==> src/rtl/dp_pkg.sv <==
// Shared datapath types and widths for the byte-to-word packing stage.
package dp_pkg;

    localparam int unsigned BYTE_W  = 8;
    localparam int unsigned WORD_W  = 16;
    localparam int unsigned ENTRY_W = WORD_W + 1;

    typedef enum logic {
        PK_EMPTY = 1'b0,
        PK_HALF  = 1'b1
    } pack_state_t;

endpackage

==> src/rtl/sync_fifo_fwft.sv <==
// First-word-fall-through FIFO with a registered head output that holds its
// last value while empty. Pointers carry one extra bit to tell full from empty.
module sync_fifo_fwft #(
    parameter int unsigned WIDTH = 17,
    parameter int unsigned DEPTH = 4
) (
    input  logic                     clk,
    input  logic                     rst_n,
    input  logic                     wr_en,
    input  logic [WIDTH-1:0]         wr_data,
    input  logic                     rd_ready,
    output logic [WIDTH-1:0]         rd_data,
    output logic                     rd_valid,
    output logic                     full,
    output logic [$clog2(DEPTH):0]   level
);

    localparam int unsigned AW = $clog2(DEPTH);

    logic [WIDTH-1:0] mem_q [DEPTH];
    logic [AW:0]      wr_ptr_q, wr_ptr_d;
    logic [AW:0]      rd_ptr_q, rd_ptr_d;
    logic [WIDTH-1:0] dout_q, dout_d;
    logic             empty;
    logic             do_push;
    logic             do_pop;

    assign empty    = (wr_ptr_q == rd_ptr_q);
    assign full     = (wr_ptr_q[AW] != rd_ptr_q[AW]) &&
                      (wr_ptr_q[AW-1:0] == rd_ptr_q[AW-1:0]);
    assign do_pop   = !empty && rd_ready;
    // A pop in the same cycle frees the slot a full FIFO would otherwise refuse.
    assign do_push  = wr_en && (!full || do_pop);
    assign rd_valid = !empty;
    assign rd_data  = dout_q;
    assign level    = wr_ptr_q - rd_ptr_q;

    // Next pointers and the entry that will sit at the head after this cycle.
    always_comb begin
        wr_ptr_d = wr_ptr_q + (AW+1)'(do_push);
        rd_ptr_d = rd_ptr_q + (AW+1)'(do_pop);
        dout_d   = dout_q;
        if (wr_ptr_d != rd_ptr_d) begin
            if (do_push && (wr_ptr_q[AW-1:0] == rd_ptr_d[AW-1:0])) begin
                dout_d = wr_data;
            end else begin
                dout_d = mem_q[rd_ptr_d[AW-1:0]];
            end
        end
    end

    // Storage, pointers and head register.
    always_ff @(posedge clk or negedge rst_n) begin
        if (!rst_n) begin
            for (int i = 0; i < int'(DEPTH); i++) begin
                mem_q[i] <= '0;
            end
            wr_ptr_q <= '0;
            rd_ptr_q <= '0;
            dout_q   <= '0;
        end else begin
            if (do_push) begin
                mem_q[wr_ptr_q[AW-1:0]] <= wr_data;
            end
            wr_ptr_q <= wr_ptr_d;
            rd_ptr_q <= rd_ptr_d;
            dout_q   <= dout_d;
        end
    end

endmodule

==> src/rtl/byte_word_packer.sv <==
// Packs upstream bytes into 16-bit words, buffers them and flags lost words.
module byte_word_packer
    import dp_pkg::*;
#(
    parameter int unsigned DEPTH = 4
) (
    input  logic                     clk,
    input  logic                     rst_n,
    input  logic [7:0]               byte_in,
    input  logic                     byte_valid,
    input  logic                     flush,
    output logic [15:0]              word_out,
    output logic                     word_partial,
    output logic                     word_valid,
    input  logic                     word_ready,
    output logic [$clog2(DEPTH):0]   level,
    output logic                     overflow,
    input  logic                     clr_overflow
);

    pack_state_t         state_q, state_d;
    logic [BYTE_W-1:0]   hold_q, hold_d;
    logic                overflow_q, overflow_d;
    logic                push_c;
    logic [ENTRY_W-1:0]  push_data_c;
    logic [ENTRY_W-1:0]  head;
    logic                fifo_full;
    logic                drop_c;

    // Pack decision: which word (if any) completes this cycle.
    always_comb begin
        state_d     = state_q;
        hold_d      = hold_q;
        push_c      = 1'b0;
        push_data_c = '0;
        case (state_q)
            PK_EMPTY: begin
                if (byte_valid) begin
                    if (flush) begin
                        push_c      = 1'b1;
                        push_data_c = {1'b1, 8'h00, byte_in};
                    end else begin
                        hold_d  = byte_in;
                        state_d = PK_HALF;
                    end
                end
            end
            PK_HALF: begin
                if (byte_valid) begin
                    push_c      = 1'b1;
                    push_data_c = {1'b0, byte_in, hold_q};
                    state_d     = PK_EMPTY;
                end else if (flush) begin
                    push_c      = 1'b1;
                    push_data_c = {1'b1, 8'h00, hold_q};
                    state_d     = PK_EMPTY;
                end
            end
            default: begin
                state_d = PK_EMPTY;
            end
        endcase
    end

    // A push into a full FIFO with no concurrent pop is lost; set beats clear.
    assign drop_c = push_c && fifo_full && !(word_valid && word_ready);

    always_comb begin
        overflow_d = overflow_q;
        if (drop_c) begin
            overflow_d = 1'b1;
        end else if (clr_overflow) begin
            overflow_d = 1'b0;
        end
    end

    // Pack state, hold byte and sticky overflow.
    always_ff @(posedge clk or negedge rst_n) begin
        if (!rst_n) begin
            state_q    <= PK_EMPTY;
            hold_q     <= '0;
            overflow_q <= 1'b0;
        end else begin
            state_q    <= state_d;
            hold_q     <= hold_d;
            overflow_q <= overflow_d;
        end
    end

    sync_fifo_fwft #(
        .WIDTH (ENTRY_W),
        .DEPTH (DEPTH)
    ) u_fifo (
        .clk      (clk),
        .rst_n    (rst_n),
        .wr_en    (push_c),
        .wr_data  (push_data_c),
        .rd_ready (word_ready),
        .rd_data  (head),
        .rd_valid (word_valid),
        .full     (fifo_full),
        .level    (level)
    );

    assign word_out     = head[WORD_W-1:0];
    assign word_partial = head[WORD_W];
    assign overflow     = overflow_q;

endmodule
==> config.mk <==
export PLATFORM = asap7
export DESIGN_NAME = byte_word_packer
export DESIGN_NICKNAME = d
export VERILOG_FILES = /design/src/rtl/dp_pkg.sv /design/src/rtl/sync_fifo_fwft.sv /design/src/rtl/byte_word_packer.sv
export SDC_FILE = /design/constraint.sdc
export NUM_CORES = 1
export LEC_CHECK = 0
export ABC_CLOCK_PERIOD_IN_PS = 1210
export BUFFER_PORTS_ARGS = -buffer_cell BUFx2_ASAP7_75t_R
export CORE_ASPECT_RATIO = 0.9
export CORE_MARGIN = 0.5
export CORE_UTILIZATION = 25
export CORNER = TC
export DETAILED_ROUTE_END_ITERATION = 6
export REMOVE_ABC_BUFFERS = 1
export SYNTH_ARGS = -nofsm -noshare
export SYNTH_HDL_FRONTEND = slang
export SYNTH_SLANG_ARGS = --single-unit
==> constraint.sdc <==
# times in ps, capacitances in fF
create_clock -name clk -period 1210 [get_ports clk]
set_clock_uncertainty 10 [all_clocks]
set_input_delay 60.5 -clock clk [delete_from_list [all_inputs] [get_ports clk]]
set_output_delay 60.5 -clock clk [all_outputs]
set_load 3 [all_outputs]
==> flow_summary_export.csv, run 1 <==
group,metric,value,unit
power_and_ir_drop,clockPowerShare,9.9,%
logic_synthesis,yosys-top-cells-area,"DFFASRHQNx1 (48%), AO21x1 (5.4%), OR3x1 (5.3%)",
power_and_ir_drop,netSwitchingFraction,42.9,%
critical_path,required,1247,ps
power_and_ir_drop,p_leak,56.2,nW
drt,route.m3.wl,846,um
global_routing,top_usage_layer,"M2",
timing,hold_viol_final,0,
critical_path,cp_num_buf_inv,1,
placed_design,hpwl,1210,um
critical_path,r2r_start,"u_fifo.rd_ptr_q[1]$_DFF_PN0_",
critical_path,crit_family,"compound AO/OA/AOI/OAI gates",
logic_synthesis,ys_warn_count,1,
timing,post-route-period-util,53.0,%
logic_synthesis,synth_top_cell_by_area,"DFFASRHQNx1",
critical_path,slowest_delay,146,ps
clock_tree,clk_latency,68,ps
clock_tree,htreeDepth,3,
min_path,hold_path_class,"in -> async",
power_and_ir_drop,internal_power,0.326,mW
drt,wl_m2,739,um
power_and_ir_drop,finalPower,0.571,mW
critical_path,arrival,678,ps
clock_tree,clk_pin_slew,31,ps
die,die_x,19.8,um
clock_tree,cts_max_path_buffers,2,
finish,final_layout_size_suffix_gt1_share,21.2,%
power_and_ir_drop,p_switching,0.245,mW
die,start_util,25.4,%
finish,insertedDiodeCount,0,
timing,relSlewSlack,23.8,%
timing,fmaxAchievable,1560,MHz
drt,viasPerCell,7.05,
critical_path,worst_path_max_delay_cell,"DFFASRHQNx1",
drt,wl_per_cell,2.33,um
placed_design,gp_congestion,0.571,
logic_synthesis,syn_area,79.9,um2
power_and_ir_drop,seq_power_share,35.3,%
drt,dr_wl_m4,201,um
logic_synthesis,synth.avg_cell_area,0.149,um2
critical_path,critPathMaxFanout,34,
drt,first_iter_violations,195,
critical_path,critPathLaunch,"u_fifo.rd_ptr_q[1]$_DFF_PN0_",
power_and_ir_drop,peakVddDrop,1.39,mV
global_routing,groute.layer.m2.usage,15.9,%
logic_synthesis,synth.top_cell.area_share,47.9,%
global_routing,grt.m3_usage,11.7,%
global_routing,overflow,0,
clock_tree,cts-hold-fix-buffers,2,
finish,area_growth,12.3,%
critical_path,crit_chain,"XOR2x2 -> OA31x2 -> XNOR2x2 -> INVx4 -> AOI21x1 -> OAI22x1 -> NOR2x2 -> OAI21x1",
clock_tree,cts_root_buf,"BUFx4",
timing,rsz0062_at_grt,"false",
drt,drtPass1Iterations,4,
placed_design,port_buffers,35,
drt,wl,1820,um
placed_design,placed_area,87.8,um2
logic_synthesis,yosysSeqAreaShare,47.9,%
clock_tree,cts_tree,"built",
die,coreArea,315,um2
finish,nets,666,
global_routing,grt_max_degree,76,
drt,ant_nets,0,
clock_tree,cts_made_buffers,9,
timing,fin_setup_tns,0,ps
logic_synthesis,syn_inst,536,
die,ioPinCount,36,
logic_synthesis,ys_ff_latch,101,
logic_synthesis,yosysUniqueCellTypes,37,
die,placementRows,62,
timing,post-route-min-period,641,ps
power_and_ir_drop,power_density,6360,nW/um2
drt,drc,0,
die,die-area,356,um2
clock_tree,postCtsSetupBuffers,0,
critical_path,critPathLaunchType,"flop",
flow_run,drv_cap,0,
global_routing,grt_pass1_wl,2750,um
status,status,"finished clean",
power_and_ir_drop,combPwrFrac,54.8,%
die,fp.dieH,18.0,um
global_routing,grt_pass1_vias,4841,
global_routing,grtUsagem4,2.30,%
clock_tree,clock_sinks,101,
global_routing,grtUsageTotal,6.30,%
critical_path,crit_path_end_kind,"flop",
finish,fin_area,89.7,um2
timing,worst_slew_pin_slew,244,ps
drt,num_vias,5501,
timing,maxSlewViolCount,0,
timing,finalSetupViolations,0,
clock_tree,post_cts_resize_count,0,
critical_path,critPathKind,"reg -> reg",
[cells in the mapped netlist, drive strengths merged]
cell       count
AO221         15
AOI21         35
AOI211         1
AO22          17
INV           35
AND4           2
XNOR2          8
NOR2          43
AND2          42
OA21          12
NAND2         22
XOR2           3
OAI21         12
OR4            3
BUF           35
AO211          1
OR2            4
DFFASRHQN    101
AND3          31
FA             1
TIEHI          1
OAI22          2
OA22           9
AOI22          1
OA31           1
AO21          49
OA211          1
OR3           49
[stage by stage]
step	cells	hold WS, ps	util [%]	setup WS [ps]
finish	780	2.15	28.5	569
global route	780	0.0484	28.5	551
CTS	779	0.551	28.5	586
detailed placement	761	47.5	27.9	589
global placement	761	47.0	27.9	601
floorplan	601	29.3	-	688
[path summary, 6_finish.rpt]
| kind | slack [ps] | cells after the start | end |
|---|---|---|---|
| worst max-delay path | 569 | 8 | u_fifo.rd_data[6]$_DFFE_PN0P_ |
| max in group asynchronous | 1035 | 3 | u_fifo.mem_q[27]$_DFFE_PN0P_ |
| worst max register to register | 569 | 8 | u_fifo.rd_data[6]$_DFFE_PN0P_ |
| worst min register to register | 45 | 1 | u_fifo.mem_q[3]$_DFFE_PN0P_ |
| worst min-delay path | 2 | 2 | u_fifo.wr_ptr_q[0]$_DFF_PN0_ |
| min in group clk | 4 | 2 | hold_q[3]$_DFFE_PN0P_ |
[power groups by stage]
stage	registers (mW)	clock network [mW]	logic, mW
detailed placement	0.205	0	0.312
finish	0.202	0.0562	0.313
global placement	0.205	0	0.309
floorplan	0.198	0	0.257
global route	0.205	0.0596	0.329
CTS	0.202	0.0569	0.312
[layout by cell type, fill, tap and decap left out, drive strengths merged, types with 31 or more instances in the layout]
cell type | synthesis | final
DFFASRHQN | 101 | 101
AO21 | 49 | 49
BUF | 35 | 51
AND2 | 42 | 42
OR3 | 49 | 49
TIEHI | 1 | 101
AND3 | 31 | 31
INV | 35 | 39
NOR2 | 43 | 43
AOI21 | 35 | 35
[routing by layer]
| layer | vias up | share of wire [%] |
|---|---|---|
| M1 | 1973 | - |
| M4 | 37 | 11 |
| M2 | 3137 | 41 |
| M6 | 0 | 0 |
| M3 | 354 | 47 |
| M7 | - | 0 |
| M5 | 0 | 1.5 |
[registers in the layout (all words and copies together) (netlist names)]
register / cells
u_fifo.wr_ptr_q: 3
u_fifo.mem_q: 68
u_fifo.rd_ptr_q: 3
overflow: 1
hold_q: 8
u_fifo.rd_data: 17
state_q: 1
[area by class of cell]
class,count,area (um2)
clock inverters,4,0.379
tie cells,101,4.42
repair buffers,39,2.87
fillers,1406,225
clock buffers,12,1.34
multi-input cells,364,37.2
flip-flops and latches,101,38.3
well taps,124,3.62
inverters,35,1.60
[cell families (layout without fill, tap and decap cells)]
group	Yosys count	count (layout)	share of synthesized area [%]
AO/OA/AOI/OAI	156	156	22.4
XOR/XNOR	11	11	2.24
adder cells (fa/ha/maj)	1	1	0.255
buffers and inverters	70	90	5.47
flip-flops	101	101	47.9
other	1	101	0.0547
AND/OR/NAND/NOR	196	196	21.6
Power figures use the tool's default switching activity.
==> run 2: changes to the inputs <==
Settings changed: ABC_AREA set to 1, ABC_CLOCK_PERIOD_IN_PS 1210 to 552.
Clock period 1210 ps to 552 ps, I/O delays scaled along.
==> flow_summary_export.csv, run 2 <==
group,metric,value,unit
status,status,"finished clean",
placed_design,port_buffers,35,
clock_tree,clk_latency,69,ps
drt,wl_per_cell,2.03,um
logic_synthesis,synthArstFlopShare,100,%
logic_synthesis,synth_top_cell_by_area,"DFFASRHQNx1",
logic_synthesis,ys_warn_count,1,
critical_path,crit_path_end_kind,"flop",
logic_synthesis,syn_area,84.6,um2
critical_path,critPathLaunchType,"flop",
logic_synthesis,synth_flop_cell,"DFFASRHQNx1",
clock_tree,cts_tree,"built",
clock_tree,cts_max_path_buffers,2,
finish,nets,756,
critical_path,crit_family,"simple AND/OR/NAND/NOR gates",
timing,worst_slack,83.2,ps
drt,wl,1770,um
drt,drtPass1Iterations,4,
placed_design,hpwl,1110,um
power_and_ir_drop,p_leak,62.0,nW
timing,post-route-min-period,469,ps
power_and_ir_drop,peakVddDrop,4.29,mV
clock_tree,post_cts_resize_count,0,
global_routing,grt_max_degree,41,
finish,area_growth,15.1,%
logic_synthesis,synth.top_cell.area_share,45.3,%
logic_synthesis,yosys-top-cells-area,"DFFASRHQNx1 (45%), NOR2x1 (15%), OAI21x1 (7.7%)",
global_routing,grt_pass1_wl,2770,um
drt,viasPerCell,6.36,
timing,rsz0062_at_grt,"false",
min_path,hold_path_class,"in -> async",
clock_tree,cts_root_buf,"BUFx4",
drt,num_vias,5555,
timing,fin_setup_tns,0,ps
drt,drc,0,
finish,final_layout_size_suffix_gt1_share,18.8,%
logic_synthesis,ys_ff_latch,101,
logic_synthesis,synth.avg_cell_area,0.144,um2
logic_synthesis,yosysMostFrequentCell,"NOR2x1",
die,die_x,20.4,um
global_routing,overflow,0,
placed_design,gp_congestion,0.531,
critical_path,critPathMaxFanout,11,
logic_synthesis,syn_inst,588,
timing,fmaxAchievable,2130,MHz
critical_path,cp_num_buf_inv,1,
critical_path,worst_path_max_delay_cell,"DFFASRHQNx1",
clock_tree,htreeDepth,3,
power_and_ir_drop,finalPower,1.28,mW
drt,ant_nets,0,
clock_tree,clock_sinks,101,
global_routing,grtUsageTotal,5.97,%
timing,worst_slew_pin_slew,215,ps
critical_path,critPathLaunch,"u_fifo.wr_ptr_q[0]$_DFF_PN0_",
die,die-area,376,um2
die,fp.dieH,18.5,um
logic_synthesis,synth_common_cells,"NOR2x1 (141), DFFASRHQNx1 (101), AO21x1 (69)",
die,ioPinCount,36,
flow_run,drv_cap,0,
finish,largest_register_ffs,68,
finish,insertedDiodeCount,0,
timing,post-route-period-util,84.9,%
placed_design,pre_cts_ws,87.8,ps
critical_path,required,591,ps
critical_path,arrival,507,ps
timing,relSlewSlack,32.7,%
die,placementRows,64,
timing,finalSetupViolations,0,
die,coreArea,334,um2
drt,first_iter_violations,115,
finish,layout_common_cells,"NOR2x1 (141), DFFASRHQNx1 (101), TIEHIx1 (101), AO21x1 (69), BUFx2 (64)",
timing,hold-worst-slack,3.40,ps
power_and_ir_drop,power_density,13100,nW/um2
timing,hold_viol_final,0,
logic_synthesis,yosysSeqAreaShare,45.3,%
timing,maxSlewViolCount,0,
logic_synthesis,yosysUniqueCellTypes,27,
die,start_util,25.3,%
clock_tree,cts_made_buffers,9,
clock_tree,clk_pin_slew,31,ps
finish,layout_commonest_cell,"NOR2x1",
critical_path,crit_chain,"XOR2x2 -> NOR2x2 -> AOI21x1 -> NAND3x1 -> NAND2x2 -> XNOR2x2 -> NOR2x2 -> BUFx3 -> NAND3x1 -> OAI21x1",
critical_path,slowest_delay,94,ps
critical_path,r2r_start,"u_fifo.wr_ptr_q[0]$_DFF_PN0_",
finish,top_register,"u_fifo.mem_q",
global_routing,grt_pass1_vias,5106,
critical_path,critPathKind,"reg -> reg",
## run 2: cell count changes in the layout (fill, tap and decap cells not counted), moves of 20 or more
cell	delta
AND2x2	-25
AND3x1	-21
AO21x1	+20
BUFx2	+26
NAND3x1	+20
NOR2x1	+99
OAI21x1	+44
OR3x1	-47
## run 2: power by group
part	leakage [nW]	switching (mW)	total [mW]	internal, mW
sequential	16.0	0.0778	0.395	0.317
clock	2.17	0.0755	0.126	0.0501
combinational	43.9	0.479	0.757	0.278
## run 2: worst min-delay path, cell delays in order
cell   delay, ps
BUFx2         13
BUFx2         15
BUFx2         16
BUFx3         41
## run 2: per-stage QoR
stage	util, %	instance area [um2]	cells
floorplan	-	86.1	655
global placement	28.0	93.5	829
detailed placement	28.0	93.5	829
CTS	29.1	97.3	873
global route	29.1	97.4	874
finish	29.1	97.4	874
## run 2: cell type report
| class | instances | area, um2 |
|---|---|---|
| Tie cell | 101 | 4.42 |
| Sequential cell | 101 | 38.3 |
| Multi-Input combinational cell | 408 | 41.4 |
| Fill cell | 1518 | 237 |
| Tap cell | 128 | 3.73 |
| Clock buffer | 12 | 1.40 |
| Inverter | 45 | 1.98 |
| Timing Repair Buffer | 75 | 5.76 |
| Clock inverter | 4 | 0.350 |
## run 2: kinds of logic after synthesis
family / share of synthesized area [%]
AND/OR/NAND/NOR: 25.4
AO/OA/AOI/OAI: 20.2
flip-flops: 45.3
buffers and inverters: 5.70
XOR/XNOR: 2.84
adder cells (fa/ha/maj): 0.552
other: 0.0517
## run 2: path summary, 6_finish.rpt
path | endpoint | slack [ps] | depth (start not counted)
min | u_fifo.wr_ptr_q[2]$_DFF_PN0_ | 3 | 4
max in group asynchronous | u_fifo.mem_q[8]$_DFFE_PN0P_ | 414 | 5
max reg2reg | u_fifo.rd_data[7]$_DFFE_PN0P_ | 83 | 10
min reg2reg | hold_q[4]$_DFFE_PN0P_ | 60 | 2
min in group clk | hold_q[7]$_DFFE_PN0P_ | 6 | 4
max | u_fifo.rd_data[7]$_DFFE_PN0P_ | 83 | 10
## run 2: repair_timing
action	4_1_cts	5_1_grt
hold endpoints to repair	100	1
setup buffers	0	0
hold buffers	28	1
## run 2: routing by layer
layer / wire length [um] / vias up / part of all wire [%] / global-route usage, %
M7: 0 / - / 0 / 0
M6: 0 / 0 / 0 / 0
M5: 33 / 0 / 1.9 / 1.10
M4: 125 / 50 / 7.0 / 1.75
M3: 890 / 242 / 50 / 12.1
M2: 724 / 3164 / 41 / 14.1
M1: - / 2099 / - / -
==> run 3: changes to the inputs <==
Settings changed: ABC_AREA 1 to 0, ABC_CLOCK_PERIOD_IN_PS 552 to 385.
Clock period 552 ps to 385 ps, I/O delays scaled along.
==> flow_summary_export.csv, run 3 (same netlist as run 1, synthesis figures left out) <==
group,metric,value,unit
power_and_ir_drop,seq_power_share,31.9,%
critical_path,arrival,425,ps
drt,wl_per_cell,2.24,um
critical_path,crit_path_end_kind,"flop",
drt,first_iter_violations,178,
timing,fmaxAchievable,2600,MHz
drt,viasPerCell,6.84,
placed_design,dp.cells,789,
drt,ant_nets,0,
clock_tree,cts_max_path_buffers,2,
power_and_ir_drop,p_switching,0.808,mW
power_and_ir_drop,clockPowerShare,9.1,%
timing,hold-worst-slack,-6.07,ps
clock_tree,clk_pin_slew,33,ps
power_and_ir_drop,internal_power,1.10,mW
finish,final_layout_size_suffix_gt1_share,28.4,%
drt,wl,1890,um
clock_tree,clock_sinks,101,
status,failed_checks,"negative hold slack",
power_and_ir_drop,power_density,20000,nW/um2
critical_path,critPathLaunchType,"flop",
critical_path,critPathMaxFanout,5,
timing,relSlewSlack,18.4,%
clock_tree,htreeDepth,3,
die,start_util,25.4,%
die,fp.dieH,18.0,um
timing,maxSlewViolCount,0,
timing,hold_viol_final,11,
finish,stdcell_count,845,
timing,post-route-period-util,99.8,%
global_routing,grt_max_degree,53,
power_and_ir_drop,finalPower,1.91,mW
placed_design,gp_congestion,0.557,
global_routing,grt_pass1_wl,2870,um
global_routing,grtUsageTotal,6.55,%
global_routing,grt_pass1_vias,5080,
critical_path,critPathKind,"reg -> reg",
drt,drtPass1Iterations,3,
placed_design,port_buffers,35,
finish,area_growth,19.7,%
clock_tree,cts_root_buf,"BUFx4",
clock_tree,cts_made_buffers,9,
power_and_ir_drop,netSwitchingFraction,42.3,%
finish,layout_common_cells,"DFFASRHQNx1 (101), TIEHIx1 (101), BUFx2 (68), AO21x1 (49), OR3x1 (48)",
finish,insertedDiodeCount,0,
timing,post-route-min-period,384,ps
die,coreArea,315,um2
power_and_ir_drop,peakVddDrop,4.30,mV
finish,nets,731,
drt,drc,0,
clock_tree,clk_latency,70,ps
flow_run,drv_cap,0,
min_path,hold_path_class,"in -> async",
drt,num_vias,5782,
global_routing,overflow,0,
placed_design,hpwl,1260,um
die,ioPinCount,36,
timing,rsz0062_at_grt,"true",
power_and_ir_drop,p_leak,64.1,nW
finish,top_register,"u_fifo.mem_q",
status,status,"finished with violations",
finish,largest_register_ffs,68,
die,die-area,356,um2
timing,finalSetupViolations,0,
die,placementRows,62,
clock_tree,cts_tree,"built",
power_and_ir_drop,combPwrFrac,59.0,%
die,die_x,19.8,um
timing,worst_slew_pin_slew,261,ps
critical_path,required,425,ps
## run 3: timing repair
item                       in CTS  in global routing
setup endpoints to repair      15                 17
hold endpoints to repair       97                  0
setup buffers                   2                  2
hold buffers                   34                  0
gates resized for setup         0                  4
cloned                          0                  2
pin swaps                       1                 10
## run 3: area by class of cell
type                    instances  area, um2
fillers                      1454        219
flip-flops and latches        101       38.3
multi-input cells             364       37.2
repair buffers                104       8.63
tie cells                     101       4.42
well taps                     124       3.62
inverters                      35       1.60
clock inverters                 7      0.933
clock buffers                   9      0.919
## run 3: worst paths after layout
| path | slack (ps) | depth (start not counted) | startpoint | endpoint |
|---|---|---|---|---|
| worst max-delay path | 0.7 | 9 | u_fifo.rd_ptr_q[1]$_DFF_PN0_ | u_fifo.rd_data[2]$_DFFE_PN0P_ |
| worst min-delay path | -6 | 5 | rst_n | u_fifo.mem_q[31]$_DFFE_PN0P_ |
| worst max register to register | 0.7 | 9 | u_fifo.rd_ptr_q[1]$_DFF_PN0_ | u_fifo.rd_data[2]$_DFFE_PN0P_ |
| worst min register to register | 45 | 1 | u_fifo.mem_q[54]$_DFFE_PN0P_ | u_fifo.mem_q[54]$_DFFE_PN0P_ |
| max in group asynchronous | 260 | 5 | rst_n | u_fifo.mem_q[5]$_DFFE_PN0P_ |
| min in group clk | 4 | 5 | word_ready | overflow$_DFFE_PN0P_ |
## run 3: worst max-delay path, stage by stage, from the launching register on
cell,delay (ps)
DFFASRHQNx1,82
XOR2x2,50
OA31x2,35
XNOR2x2,44
INVx4,11
AND3x1,26
OAI22x1,30
BUFx6f,31
OR3x1,34
OAI21x1,10
## run 3: metrics by stage
stage               util [%]  instance area (um2)  worst slack, ps  setup TNS, ps
global route            30.4                 95.6            -7.42          -67.7
detailed placement      28.8                 90.6            -7.60          -39.0
CTS                     30.3                 95.2           0.0169              0
global placement        28.8                 90.6            -2.39          -2.39
finish                  30.4                 95.6            0.669              0
floorplan                  -                 81.5             -137          -3777
## run 3: power groups by stage
stage	clock network (mW)	registers [mW]	logic, mW
2_1_floorplan	0	0.623	0.806
6_report	0.173	0.609	1.13
5_1_grt	0.186	0.619	1.18
4_1_cts	0.177	0.610	1.10
3_3_place_gp	0	0.619	1.07
3_5_place_dp	0	0.620	1.08
## run 3: layer usage
metal / GRT usage, % / wire length, um
M7: 0 / 0
M6: 0 / 0
M5: 1.07 / 30
M4: 1.46 / 152
M3: 12.8 / 921
M2: 16.7 / 788
